===== config.mk =====
export PLATFORM = ihp-sg13g2
export DESIGN_NAME = instr_fetch_flat
export DESIGN_NICKNAME = d
export VERILOG_FILES = /design/src/rtl/instr_fetch_if.sv /design/src/rtl/instr_fetch.sv /design/src/flat_wrapper.sv
export SDC_FILE = /design/constraint.sdc
export NUM_CORES = 1
export LEC_CHECK = 0
export ABC_AREA = 0
export BUFFER_PORTS_ARGS = -buffer_cell sg13g2_buf_2
export CORE_MARGIN = 35
export CORE_UTILIZATION = 48
export CTS_BUF_LIST = sg13g2_buf_2
export DETAILED_ROUTE_END_ITERATION = 16
export PLACE_DENSITY = 0.76
export SLEW_MARGIN = 40
export SYNTH_ARGS = -nofsm -noshare
export SYNTH_HDL_FRONTEND = slang
export SYNTH_SLANG_ARGS = --single-unit

===== constraint.sdc =====
create_clock -name clk -period 1.4 [get_ports clk]
set_clock_uncertainty 0.1 [all_clocks]
set_input_delay 0.14 -clock clk [delete_from_list [all_inputs] [get_ports clk]]
set_output_delay 0.14 -clock clk [all_outputs]
set_load 0.005 [all_outputs]

===== src/rtl/instr_fetch_if.sv =====
// Fetch-stage bus: ROM pins, pipeline control from ID/exception logic,
// and the IF/ID register outputs toward decode.
interface instr_fetch_if;
  logic        rom_ce;
  logic [31:0] rom_addr;
  logic [31:0] rom_instr;
  logic        stall;
  logic        branch_flag;
  logic [31:0] branch_target;
  logic        flush;
  logic [31:0] flush_pc;
  logic [31:0] id_pc;
  logic [31:0] id_instr;
  logic        id_valid;
  logic        fetch_err;
  logic [31:0] fetch_err_pc;
  logic [31:0] fetch_count;

  modport master (
    output rom_ce, rom_addr,
    input  rom_instr,
    input  stall, branch_flag, branch_target, flush, flush_pc,
    output id_pc, id_instr, id_valid,
    output fetch_err, fetch_err_pc, fetch_count
  );

  modport slave (
    input  rom_ce, rom_addr,
    output rom_instr,
    output stall, branch_flag, branch_target, flush, flush_pc,
    input  id_pc, id_instr, id_valid,
    input  fetch_err, fetch_err_pc, fetch_count
  );
endinterface


===== src/rtl/instr_fetch.sv =====
// PC generation and IF/ID register: sequential fetch, stall, branch redirect
// with optional delay slot, exception flush and misaligned-target halt.
//
//   state | meaning
//   IDLE  | out of reset, ROM disabled; next edge starts fetching at RESET_PC
//   RUN   | fetching, ROM enabled
//   HALT  | misaligned redirect seen, ROM disabled; left only by flush or reset
module instr_fetch #(
  parameter logic [31:0] RESET_PC   = 32'h0000_0000,
  parameter bit          DELAY_SLOT = 1'b1
) (
  input  logic          clk,
  input  logic          rst_n,
  instr_fetch_if.master bus
);

  typedef enum logic [1:0] {IDLE = 2'b00, RUN = 2'b01, HALT = 2'b10} state_t;

  state_t      state, state_nxt;
  logic [31:0] pc, pc_nxt;
  logic [31:0] id_pc, id_pc_nxt;
  logic [31:0] id_instr, id_instr_nxt;
  logic        id_valid, id_valid_nxt;
  logic        fetch_err, fetch_err_nxt;
  logic [31:0] fetch_err_pc, fetch_err_pc_nxt;
  logic [31:0] fetch_count, fetch_count_nxt;
  logic [31:0] redirect_tgt;
  logic        redirect;
  logic        advance;

  assign bus.rom_ce       = (state == RUN);
  assign bus.rom_addr     = pc;
  assign bus.id_pc        = id_pc;
  assign bus.id_instr     = id_instr;
  assign bus.id_valid     = id_valid;
  assign bus.fetch_err    = fetch_err;
  assign bus.fetch_err_pc = fetch_err_pc;
  assign bus.fetch_count  = fetch_count;

  // Flush wins over branch, and is honoured in HALT where branches are not.
  assign redirect_tgt = bus.flush ? bus.flush_pc : bus.branch_target;
  assign redirect     = bus.flush || ((state == RUN) && bus.branch_flag);

  always_ff @(posedge clk or negedge rst_n) begin
    if (!rst_n) begin
      state        <= IDLE;
      pc           <= RESET_PC;
      id_pc        <= 32'h0;
      id_instr     <= 32'h0;
      id_valid     <= 1'b0;
      fetch_err    <= 1'b0;
      fetch_err_pc <= 32'h0;
      fetch_count  <= 32'h0;
    end else begin
      state        <= state_nxt;
      pc           <= pc_nxt;
      id_pc        <= id_pc_nxt;
      id_instr     <= id_instr_nxt;
      id_valid     <= id_valid_nxt;
      fetch_err    <= fetch_err_nxt;
      fetch_err_pc <= fetch_err_pc_nxt;
      fetch_count  <= fetch_count_nxt;
    end
  end

  always_comb begin
    state_nxt        = state;
    pc_nxt           = pc;
    id_pc_nxt        = id_pc;
    id_instr_nxt     = id_instr;
    id_valid_nxt     = id_valid;
    fetch_err_nxt    = fetch_err;
    fetch_err_pc_nxt = fetch_err_pc;
    fetch_count_nxt  = fetch_count;
    advance          = 1'b0;

    unique case (state)
      IDLE: state_nxt = RUN;
      RUN, HALT: begin
        if (redirect) begin
          if (redirect_tgt[1:0] != 2'b00) begin
            state_nxt        = HALT;
            fetch_err_nxt    = 1'b1;
            fetch_err_pc_nxt = redirect_tgt;
            id_valid_nxt     = 1'b0;
            id_instr_nxt     = 32'h0;
          end else begin
            state_nxt = RUN;
            pc_nxt    = redirect_tgt;
            if (!bus.flush && DELAY_SLOT) begin
              advance = 1'b1;
            end else begin
              id_valid_nxt = 1'b0;
              id_instr_nxt = 32'h0;
            end
          end
        end else if (state == HALT) begin
          id_valid_nxt = 1'b0;
        end else if (!bus.stall) begin
          advance = 1'b1;
          pc_nxt  = pc + 32'd4;
        end
      end
      default: state_nxt = IDLE;
    endcase

    if (advance) begin
      id_pc_nxt       = pc;
      id_instr_nxt    = bus.rom_instr;
      id_valid_nxt    = 1'b1;
      fetch_count_nxt = fetch_count + 32'd1;
    end
  end

endmodule


===== src/flat_wrapper.sv =====
// flat-port wrapper written by rule: the top's interface ports become plain ports
module instr_fetch_flat 
#(
  parameter logic [31:0] RESET_PC   = 32'h0000_0000,
  parameter bit          DELAY_SLOT = 1'b1
)
  (clk, rst_n, bus_rom_ce, bus_rom_addr, bus_rom_instr, bus_stall, bus_branch_flag, bus_branch_target, bus_flush, bus_flush_pc, bus_id_pc, bus_id_instr, bus_id_valid, bus_fetch_err, bus_fetch_err_pc, bus_fetch_count);
  instr_fetch_if bus_i ();
  input  logic clk;
  input  logic rst_n;
  output wire logic [$bits(bus_i.rom_ce)-1:0] bus_rom_ce;
  output wire logic [$bits(bus_i.rom_addr)-1:0] bus_rom_addr;
  input wire logic [$bits(bus_i.rom_instr)-1:0] bus_rom_instr;
  input wire logic [$bits(bus_i.stall)-1:0] bus_stall;
  input wire logic [$bits(bus_i.branch_flag)-1:0] bus_branch_flag;
  input wire logic [$bits(bus_i.branch_target)-1:0] bus_branch_target;
  input wire logic [$bits(bus_i.flush)-1:0] bus_flush;
  input wire logic [$bits(bus_i.flush_pc)-1:0] bus_flush_pc;
  output wire logic [$bits(bus_i.id_pc)-1:0] bus_id_pc;
  output wire logic [$bits(bus_i.id_instr)-1:0] bus_id_instr;
  output wire logic [$bits(bus_i.id_valid)-1:0] bus_id_valid;
  output wire logic [$bits(bus_i.fetch_err)-1:0] bus_fetch_err;
  output wire logic [$bits(bus_i.fetch_err_pc)-1:0] bus_fetch_err_pc;
  output wire logic [$bits(bus_i.fetch_count)-1:0] bus_fetch_count;
  assign bus_rom_ce = bus_i.rom_ce;
  assign bus_rom_addr = bus_i.rom_addr;
  assign bus_i.rom_instr = bus_rom_instr;
  assign bus_i.stall = bus_stall;
  assign bus_i.branch_flag = bus_branch_flag;
  assign bus_i.branch_target = bus_branch_target;
  assign bus_i.flush = bus_flush;
  assign bus_i.flush_pc = bus_flush_pc;
  assign bus_id_pc = bus_i.id_pc;
  assign bus_id_instr = bus_i.id_instr;
  assign bus_id_valid = bus_i.id_valid;
  assign bus_fetch_err = bus_i.fetch_err;
  assign bus_fetch_err_pc = bus_i.fetch_err_pc;
  assign bus_fetch_count = bus_i.fetch_count;
  instr_fetch #(.RESET_PC(RESET_PC), .DELAY_SLOT(DELAY_SLOT)) u_core (.clk(clk), .rst_n(rst_n), .bus(bus_i));
endmodule

; Word-level counts from Yosys, hierarchy flattened
; Index checks and enable logic that the tools add are counted.
[op_classes]
n_addsub = 2
eq_ne = 7
n_reduce_logical = 13
n_mux = 25
[ops]
columns = operator, count
row1 = 2-to-1 mux 32 bit, 10
row2 = adder 32 x 1 -> 32 bit (second input constant), 1
row3 = adder 32 x 3 -> 32 bit (second input constant), 1
row4 = 2-to-1 mux 1 bit, 12
row5 = AND reduction 3 bit, 3
row6 = inequality test 2 x 1 -> 1 bit (second input constant), 3
row7 = nonzero test 2 bit, 3
row8 = nonzero test 3 bit, 2
row9 = 2-to-1 mux 2 bit, 2
row10 = inequality test 4 bit (second input constant), 1
row11 = one-hot mux 2 bit (2 select lines), 1
row12 = AND reduction 4 bit, 1
row13 = equality test 2 x 1 -> 1 bit (second input constant), 1
row14 = equality test 2 bit (second input constant), 1
row15 = zero test 2 bit, 1
row16 = inequality test 2 bit (second input constant), 1
row17 = OR reduction 2 bit, 1
row18 = logical AND 1 bit, 1
row19 = logical OR 1 bit, 1
[totals]
out_inout_bits = 163
input_bits = 101
reg_bits = 164
elab_cells = 55

; Logic depth before layout (Yosys ltp)
; Gate-level depths: netlist of run 1.
[depth]
depth_word = 7
mapped_depth = 9
mapped_depth_nobuf = 5

; Worst setup path before layout of run 1
; Ideal clock, no wire load.
[synth_path]
path_kind = reg-to-reg
from = register u_core.pc[19], in the netlist u_core.bus.rom_addr[19]
to = register u_core.pc[28], in the netlist u_core.bus.rom_addr[28]
path_stages_with_launch = 10
setup_time_ns = 0.118
setup_slack_ns = -0.005
t_arrival_ns = 1.188
synth_period_minus_slack_ns = 1.405
required_time_ns = 1.182
n_path_buf = 4
path_cell_list = dfrbpq_1 buf_4 and4_1 buf_2 and4_1 buf_2 nand3_1 buf_2 or4_1 and4_1
[synth_between]
elab_chain_len = 4
[synth_rtl]
columns = element, line_no
row1 = start: declaration, instr_fetch.sv:20  ; logic [31:0] pc, pc_nxt;
row2 = start signal: assignment, instr_fetch.sv:56  ; pc <= pc_nxt;
row3 = adder 32 x 3 -> 32 bit, instr_fetch.sv:101  ; pc_nxt = pc + 32'd4;
row4 = 2-to-1 mux 32 bit, instr_fetch.sv:99  ; end else if (!bus.stall) begin
row5 = 2-to-1 mux 32 bit, instr_fetch.sv:97  ; end else if (state == HALT) begin
row6 = 2-to-1 mux 32 bit, instr_fetch.sv:80  ; if (redirect) begin
; Every way passes these cells. The select of a mux whose other input is x is not followed.
; A chain may end at the register's enable or synchronous reset.

; Final worst setup path of run 1
[layout_path]
from = register u_core.state[1]
to = register u_core.fetch_count[19], in the netlist u_core.bus.fetch_count[19]
[layout_between]
elab_chain_len = 5
elab_cells_between_ends = 8
cone_classes = 2 x eq/ne / 3 x mux / 3 x reduce/logical
[layout_rtl]
columns = element, line_no
row1 = start: declaration, instr_fetch.sv:19  ; state_t state, state_nxt;
row2 = start signal: assignment, instr_fetch.sv:55  ; state <= state_nxt;
row3 = equality test 2 x 1 -> 1 bit, "instr_fetch.sv:42, instr_fetch.sv:77"
row4 = logical AND 1 bit, instr_fetch.sv:42  ; assign redirect = bus.flush || ((state == RUN) && bus.branch_flag);
row5 = logical OR 1 bit, instr_fetch.sv:42
row6 = 2-to-1 mux 1 bit, instr_fetch.sv:80
row7 = 2-to-1 mux 1 bit (*), instr_fetch.sv:77  ; unique case (state)
row8 = end signal: assignment, instr_fetch.sv:62  ; fetch_count <= fetch_count_nxt;
row9 = end: declaration, instr_fetch.sv:26  ; logic [31:0] fetch_count, fetch_count_nxt;
; Mark *: on every way between the ends. The rest lies on a longest branch, timed or not.

==> results.json, run 1 <==
{
  "r2r-start": "u_core.state[1]",
  "yosysMostFrequentCell": "dfrbpq_1",
  "final_cells": 1290,
  "hold_viol_final": 0,
  "synth_fp_nets": 839,
  "rsz0062_at_grt": "true",
  "gr-total-overflow": 0,
  "post_drt_via_cell_ratio": 6.01,
  "cts.clk_slew.worst_paths_ns": 0.06,
  "synthTopCellsByCount": "dfrbpq_1 (164), mux2_1 (73), inv_1 (59)",
  "cts_made_buffers": 49,
  "wl_metal2_um": 24000,
  "first_pass_iters": 5,
  "coreArea_um2": 28500,
  "grt.total_usage_pct": 9.61,
  "yosys.area.top_type": "dfrbpq_1",
  "fin_nets": 1389,
  "r2r-end": "u_core.bus.fetch_count[19]",
  "io_pins": 264,
  "critPathKind": "reg -> reg",
  "ys_top_cells_by_area": "dfrbpq_1 (57%), mux2_1 (9.4%), a22oi_1 (3.9%)",
  "cp-start-kind": "flip-flop",
  "fmaxAchievable_mhz": 693,
  "cts_tree": "built",
  "period_minus_slack_ns": 1.44,
  "initial_core_util_pct": 49.5,
  "hp-class": "in -> reg",
  "worst_slew_margin_rel_pct": 90.1,
  "failed_checks": "fanout limit, setup timing",
  "place_congestion": 0.567,
  "rows": 44,
  "final_area_um2": 20800,
  "critPathCapture": "u_core.bus.fetch_count[19]",
  "antenna_found_initial": 0,
  "htreeDepth": 5,
  "irDropWorstVdd_mv": 26.8,
  "pwr_density_cell_nw_per_um2": 861,
  "holdCritStartpoint": "bus_flush_pc[21]",
  "clk_path_buf_depth": 3,
  "finalCritPeriodShare_pct": 103,
  "critPathMaxFanout": 8,
  "dieArea_um2": 58300,
  "crit_arrival_ns": 1.67,
  "synth_top_area_share_pct": 57.0,
  "ys_seq_area_share_pct": 57.0,
  "die_w_um": 241,
  "drive_gt1_share_pct": 33.5,
  "dr.first_iter.drc_count": 489,
  "synth_flop_cell": "dfrbpq_1",
  "place_ws_ns": -0.340,
  "wl_per_cell_um": 34.7,
  "clkSinkCount": 164,
  "maxCapViolCount": 0,
  "first_global_vias": 7708,
  "nFillCells": 1162,
  "wl_metal3_um": 18600,
  "placedCellCount": 1096,
  "final_core_util_pct": 72.9,
  "synth.avg_cell_area_um2": 19.1,
  "root_buffer": "buf_2",
  "seq_area_um2": 8050,
  "place_area_um2": 17500,
  "tightest_slew_ns": 0.249,
  "clk_latency_ns": 0.46,
  "synth-seq-cells": 164,
  "r2r_cells": 9,
  "syn_inst": 738,
  "status": "finished, violations left",
  "leakage_nw": 688,
  "slew_viol_final": 0,
  "multi_input_area_um2": 5350,
  "setup.worst_path.start": "u_core.state[1]",
  "grt_max_degree": 17,
  "regToRegSetupSlack_ns": -0.04,
  "syn-cell-area_um2": 14100,
  "postRouteAntennaNets": 0,
  "diodes": 0,
  "tap_cells": 0,
  "die_h_um": 241,
  "drc": 0,
  "wirelength_um": 44800,
  "grt_pass1_wl_um": 62100,
  "io_buffers": 263,
  "vias": 7759,
  "wl_metal4_um": 2190,
  "cp-end-kind": "flip-flop",
  "ys_warn_count": 1,
  "ys_types": 32,
  "fin_ws_ns": -0.0420,
  "syn_to_final_growth_pct": 47.2,
  "drv_fanout": 1,
  "finalSetupViolations": 31,
  "dp_hpwl_um": 32400,
  "crit_required_ns": 1.63
}
[kinds of logic after synthesis]
group / synth area share, %
muxes: 9.39
buffers and inverters: 6.11
and+or+nand+nor: 14.0
xor gates and xnor gates: 3.40
DFF: 57.0
AOI/OAI and AO/OA: 10.1
[worst min-delay path by stage]
stage,to,slack [ns],depth (start not counted)
final,u_core.bus.rom_addr[21],0.03,6
after global routing,u_core.bus.rom_addr[21],0.02,6
after CTS,u_core.bus.rom_addr[6],0.0005,6
after detailed placement,u_core.bus.fetch_count[31],0.17,1
after global placement,u_core.bus.fetch_count[31],0.17,1
after floorplan,u_core.bus.fetch_count[0],0.14,0
[report_power, final]
part	internal (W)	switching [W]
sequential	0.00872	0.000749
clock	0.000699	0.00110
combinational	0.00352	0.00309
[critical path, stage by stage (launching register included)]
cell and delay (ns):
dfrbpq_2 0.22, nand3b_1 0.09, a221oi_1 0.08, buf_2 0.12, buf_2 0.09, nor4_2 0.15
buf_8 0.14, buf_16 0.08, nand4_1 0.12, xnor2_1 0.12
[metal layers]
metal	GRT usage, %	part of all wire [%]	up-vias
Metal3	14.6	42	287
Metal1	-	-	3818
Metal2	24.3	54	3654
Metal4	0.582	4.9	0
Metal5	0	0	-
[metrics by stage]
step                      setup TNS [ns]  hold slack [ns]  total power (W)
after floorplan                        0            0.137           0.0119
after global routing               -5.89           0.0168           0.0188
after global placement            -0.186            0.167           0.0148
final                             -0.425           0.0302           0.0179
after detailed placement           -5.37            0.169           0.0149
after CTS                        -0.0878         0.000488           0.0170
[layout by cell type (no fill, tap or decap), types with 7 or more instances in the layout]
| master | Yosys | layout |
|---|---|---|
| nand4_1 | 26 | 26 |
| buf_16 | 0 | 12 |
| dfrbpq_2 | 0 | 8 |
| nand3_1 | 28 | 28 |
| xor2_1 | 7 | 7 |
| inv_1 | 59 | 63 |
| buf_2 | 24 | 342 |
| a221oi_1 | 10 | 10 |
| nand2b_1 | 9 | 9 |
| nor2_1 | 19 | 17 |
| o21ai_1 | 50 | 50 |
| mux2_1 | 73 | 73 |
| a21oi_1 | 25 | 23 |
| a22oi_1 | 51 | 51 |
| and4_1 | 11 | 10 |
| nand2_1 | 40 | 39 |
| buf_4 | 3 | 11 |
| buf_8 | 2 | 31 |
| xnor2_1 | 26 | 26 |
| dlygate4sd3_1 | 0 | 104 |
| and2_1 | 25 | 24 |
| buf_1 | 32 | 109 |
| nor3_2 | 1 | 7 |
| nor3_1 | 17 | 11 |
| dfrbpq_1 | 164 | 156 |
| nor4_2 | 2 | 8 |
[state kept, by name, summed over array words and instances (netlist names)]
register / flops
u_core.bus.id_instr: 32
u_core.bus.fetch_count: 32
u_core.bus.fetch_err: 1
u_core.bus.id_pc: 32
u_core.bus.fetch_err_pc: 32
u_core.state: 2
u_core.bus.rom_addr: 32
u_core.bus.id_valid: 1
[layout make-up]
type | count | area share [%]
clock inverter | 4 | 0.105
inverter | 59 | 1.55
timing repair buffer | 560 | 31.7
sequential | 164 | 38.8
clock buffer | 49 | 2.14
multi-input combinational | 454 | 25.8
[timing repair]
item	4_1_cts	5_1_grt
endpoints found under the setup margin	95	121
pin swaps	8	46
hold buffers	101	3
setup buffers	13	25
resized for setup	13	94
endpoints found under the hold margin	101	3
Power figures use the tool's default switching activity.
==> run 2: changes to the inputs <==
Settings changed: CORE_UTILIZATION 48 to 45, PLACE_DENSITY 0.76 to 0.72.
==> run 2 against run 1 <==
Net effect:
- the flow still finishes with violations (fanout limit, setup timing)
- clock power rose by 2%
- worst hold slack improved by 0.013 ns
- fmax fell by 1.3%
- die area rose by 4.7%
- flip-flop and latch count did not move
- first-iteration DRC count rose by 7.0%
- core utilization fell by 4.3 points
- cell count rose by 1.4%
- wire length barely moved
- via count rose by 1.6%
- combinational power rose by 3.2%
- total power rose by 0.99%
- critical endpoint is now u_core.bus.rom_addr[29]
==> results.json, run 2 (same netlist as run 1, synthesis figures left out) <==
{
  "hold_viol_final": 0,
  "vias": 7882,
  "crit_top_cell": "nor4_1",
  "cts_made_buffers": 49,
  "crit_family": "simple AND/OR/NAND/NOR gates",
  "final_area_um2": 21100,
  "leakage_nw": 802,
  "rsz0062_at_grt": "true",
  "htreeDepth": 5,
  "crit_required_ns": 1.60,
  "total_power_w": 0.0181,
  "setup.worst_path.start": "u_core.bus.rom_addr[17]",
  "wl_per_cell_um": 34.2,
  "drc": 0,
  "wl_metal4_um": 1780,
  "post_drt_via_cell_ratio": 6.03,
  "postRouteAntennaNets": 0,
  "diodes": 0,
  "final_cell_mix": "buf_2 (340), dfrbpq_1 (161), buf_1 (126)",
  "crit_path_max_incr_delay_ns": 0.24,
  "clkSinkCount": 164,
  "tap_cells": 0,
  "fmaxAchievable_mhz": 684,
  "root_buffer": "buf_2",
  "path_buf_inv": 2,
  "tightest_slew_ns": 0.259,
  "io_pins": 264,
  "drive_gt1_share_pct": 32.8,
  "nFillCells": 1381,
  "clk_path_buf_depth": 3,
  "antenna_found_initial": 0,
  "worst_slew_margin_rel_pct": 89.7,
  "dieArea_um2": 61000,
  "grt_max_degree": 17,
  "layout_commonest_cell": "buf_2",
  "place_congestion": 0.562,
  "dr.first_iter.drc_count": 523,
  "place_area_um2": 17700,
  "finalCritPeriodShare_pct": 104,
  "r2r-start": "u_core.bus.rom_addr[17]",
  "period_minus_slack_ns": 1.46,
  "cts_tree": "built",
  "maxCapViolCount": 0,
  "drv_fanout": 1,
  "final_core_util_pct": 68.5,
  "fin_nets": 1407,
  "clk_latency_ns": 0.45,
  "hp-class": "in -> reg",
  "syn_to_final_growth_pct": 49.2,
  "gr-total-overflow": 0,
  "first_pass_iters": 4,
  "hold_slack_ns": 0.0428,
  "dp_hpwl_um": 33200,
  "cp-start-kind": "flip-flop",
  "slowest_stage": "nor4_1",
  "regToRegSetupSlack_ns": -0.06,
  "wl_metal3_um": 19100,
  "die_h_um": 247,
  "critPathKind": "reg -> reg",
  "wirelength_um": 44800,
  "pwr_density_cell_nw_per_um2": 858,
  "finalSetupViolations": 51,
  "first_global_vias": 7830,
  "holdCritStartpoint": "bus_flush",
  "fin_ws_ns": -0.0610,
  "status": "finished, violations left",
  "cts.clk_slew.worst_paths_ns": 0.07,
  "wl_metal2_um": 23900,
  "initial_core_util_pct": 45.9,
  "slew_viol_final": 0,
  "rows": 46,
  "worstPathCellList": "nand4_1, buf_4, buf_1, nor4_1, and4_1, nor3_1, nor4_1",
  "crit_arrival_ns": 1.66,
  "die_w_um": 247,
  "io_buffers": 263,
  "grt_pass1_wl_um": 62200,
  "irDropWorstVdd_mv": 14.7,
  "setup_tns_ns": -1.25,
  "coreArea_um2": 30700,
  "failed_checks": "fanout limit, setup timing",
  "critPathMaxFanout": 3,
  "cp-end-kind": "flip-flop",
  "grt.total_usage_pct": 9.04
}
==> run 2: cell types whose count changed in the layout (fill, tap and decap cells not counted), sizes merged <==
| cell | change |
|---|---|
| buf | +22 |
| dlygate4sd3 | -4 |
==> run 2: cell type report <==
class	instances	area [um2]	area share, %
inverter	59	321	1.53
timing repair buffer	578	6900	32.8
clock inverter	4	21.8	0.103
sequential	164	8040	38.2
clock buffer	49	445	2.11
multi-input combinational	454	5330	25.3
==> run 2: per-stage QoR <==
step           setup slack (ns)  std cells
6_report                -0.0610       1308
5_1_grt                  -0.136       1308
4_1_cts                 -0.0187       1279
3_5_place_dp             -0.132       1117
3_3_place_gp            -0.0971       1117
2_1_floorplan           0.00154        738
==> run 2: worst register-to-register path: cells and delay by family, from the launching register on <==
family | cells | stage delay [ns]
buffers and inverters | 2 | 0.19
flip-flops | 1 | 0.20
AND/OR/NAND/NOR | 5 | 0.81
==> run 2: final timing paths <==
kind	endpoint	cells after the start
worst max-delay path	u_core.bus.rom_addr[29]	7
worst min-delay path	u_core.bus.fetch_err_pc[0]	5
worst max register to register	u_core.bus.rom_addr[29]	7
worst min register to register	u_core.bus.fetch_count[12]	1
max in group asynchronous	u_core.bus.fetch_err_pc[20]	4
min in group asynchronous	u_core.bus.fetch_count[18]	2
==> run 2: layer usage <==
metal / vias to the layer above / share of wire (%) / global-route usage [%]
Metal1: 3864 / - / -
Metal2: 3745 / 53 / 22.6
Metal3: 271 / 43 / 14.1
Metal4: 2 / 4.0 / 0.403
Metal5: - / 0.045 / 0
==> run 2: timing repair <==
action / CTS / global route
setup buffers: 9 / 31
pin swaps: 6 / 61
hold endpoints to repair: 93 / 1
gates resized for setup: 18 / 77
endpoints found under the setup margin: 117 / 130
hold buffers: 100 / 1
==> run 2: report_power, final <==
part           switching, W  total, W  internal, W
clock network       0.00114   0.00184     0.000700
logic               0.00315   0.00682      0.00366
registers          0.000694   0.00941      0.00871
==> run 3: changes to the inputs <==
Settings changed: CORE_MARGIN 35 to 18.
==> run 3 against run 2 <==
Net effect:
- largest cell class unchanged
- core utilization decreased by 0.44 points
- die area is 26% lower
- sequential power about the same
- the run still ends with fanout limit, setup timing unresolved
- sequential share of layout area increased by 0.25 points
- flip-flop and latch count stayed put
- final area fell by 0.64%
- critical endpoint is now u_core.bus.id_instr[20]
- clock power about the same
- wire length is 13% lower
- cell count fell by 0.84%
- global-route usage increased by 1.8 points
- critical path depth up 4
- clock-buffer cell count is the same
==> results.json, run 3 (same netlist as run 1, synthesis figures left out) <==
{
  "status": "finished, violations left",
  "failed_checks": "fanout limit, setup timing",
  "rows": 46,
  "cp-end-kind": "flip-flop",
  "grt_max_degree": 17,
  "wl_metal4_um": 1510,
  "cts.clk_slew.worst_paths_ns": 0.07,
  "critPathKind": "reg -> reg",
  "postRouteAntennaNets": 0,
  "nFillCells": 1367,
  "critPathMaxFanout": 6,
  "worst_slew_margin_rel_pct": 90.3,
  "irDropWorstVdd_mv": 20.3,
  "critPathCapture": "u_core.bus.id_instr[20]",
  "metal3_usage_pct": 17.0,
  "fmaxAchievable_mhz": 685,
  "die_h_um": 213,
  "grt.total_usage_pct": 10.9,
  "r2r-start": "u_core.state[1]",
  "first_pass_iters": 4,
  "final_cell_mix": "buf_2 (338), dfrbpq_1 (161), buf_1 (124)",
  "wl_metal2_um": 20300,
  "initial_core_util_pct": 45.9,
  "root_buffer": "buf_2",
  "drc": 0,
  "gr-usage-metal4_pct": 0.293,
  "wl_per_cell_um": 30.0,
  "layout_commonest_cell": "buf_2",
  "gr-total-overflow": 0,
  "syn_to_final_growth_pct": 48.3,
  "wl_metal3_um": 17100,
  "finalCritPeriodShare_pct": 104,
  "hp-class": "in -> reg",
  "hold_viol_final": 0,
  "busiest_layer": "Metal2",
  "grt_pass1_wl_um": 56200,
  "clk_latency_ns": 0.44,
  "vias": 7643,
  "r2r-end": "u_core.bus.id_instr[20]",
  "period_minus_slack_ns": 1.46,
  "leakage_nw": 809,
  "io_pins": 264,
  "die_w_um": 213,
  "wirelength_um": 38900,
  "dr.first_iter.drc_count": 507,
  "rsz0062_at_grt": "true",
  "crit_required_ns": 1.62,
  "use_metal2_pct": 27.2,
  "r2r_cells": 11,
  "fin_nets": 1396,
  "cp-start-kind": "flip-flop",
  "slew_viol_final": 0,
  "placedCellCount": 1110,
  "cts_made_buffers": 49,
  "clk_path_buf_depth": 3,
  "dp_hpwl_um": 28100,
  "regToRegSetupSlack_ns": -0.06,
  "crit_arrival_ns": 1.68,
  "final_cells": 1297,
  "tap_cells": 0,
  "dieArea_um2": 45400,
  "first_global_vias": 7664,
  "fin_ws_ns": -0.0604,
  "maxCapViolCount": 0,
  "tightest_slew_ns": 0.244,
  "htreeDepth": 5,
  "place_ws_ns": -0.103,
  "drive_gt1_share_pct": 32.2,
  "setup.worst_path.start": "u_core.state[1]",
  "coreArea_um2": 30700,
  "diodes": 0,
  "drv_fanout": 1,
  "io_buffers": 263,
  "finalSetupViolations": 14,
  "post_drt_via_cell_ratio": 5.89,
  "clkSinkCount": 164,
  "cts_tree": "built",
  "total_power_w": 0.0180,
  "place_congestion": 0.586,
  "antenna_found_initial": 0,
  "pwr_density_cell_nw_per_um2": 858
}
## run 3: worst max-delay path, stage by stage, from the launching register on
cell      delay, ns
dfrbpq_2       0.22
nand3b_1       0.12
a221oi_1       0.20
buf_1          0.12
nor3_2         0.05
buf_2          0.10
buf_8          0.09
buf_16         0.09
buf_8          0.07
buf_1          0.06
a22oi_1        0.09
inv_1          0.04
## run 3: metal layers
metal | part of all wire (%) | vias to the layer above
Metal5 | 0.028 | -
Metal1 | - | 3842
Metal2 | 52 | 3574
Metal4 | 3.9 | 2
Metal3 | 44 | 225
## run 3: power by group
part	switching, W	internal (W)	total [W]
Sequential	0.000708	0.00871	0.00942
Clock	0.00111	0.000700	0.00181
Combinational	0.00295	0.00376	0.00671
Total	0.00477	0.0132	0.0180
## run 3: stage by stage
step	area, um2	util (%)	hold slack [ns]	TNS, ns
6_report	20900	68.1	0.0325	-0.384
5_1_grt	20900	68.1	0.00246	-8.45
4_1_cts	19800	64.3	0.00362	0
3_5_place_dp	17600	57.2	0.172	-2.77
3_3_place_gp	17600	57.2	0.169	-0.0868
2_1_floorplan	14100	-	0.137	0
## run 3: worst min-delay path by stage
stage / start / end / slack, ns / cells past startpoint
final: bus_flush_pc[7] / u_core.bus.rom_addr[7] / 0.03 / 6
after floorplan: rst_n / u_core.bus.fetch_count[0] / 0.14 / 0
after detailed placement: u_core.bus.fetch_count[31] / u_core.bus.fetch_count[31] / 0.17 / 1
after global routing: bus_flush_pc[7] / u_core.bus.rom_addr[7] / 0.002 / 6
after CTS: bus_flush_pc[7] / u_core.bus.rom_addr[7] / 0.004 / 6
after global placement: u_core.bus.fetch_count[31] / u_core.bus.fetch_count[31] / 0.17 / 1
## run 3: repair_timing
item,CTS,global route
hold buffers,102,1
endpoints found under the setup margin,66,134
cloned,0,0
endpoints found under the hold margin,91,2
setup buffers,4,28
resized for setup,7,92
pin swaps,4,49
## run 3: layout make-up
type	instances	area, um2	area share (%)
repair buffers	567	6780	32.4
multi-input cells	454	5310	25.4
inverters	59	321	1.54
clock inverters	4	21.8	0.104
flip-flops and latches	164	8040	38.4
clock buffers	49	445	2.13
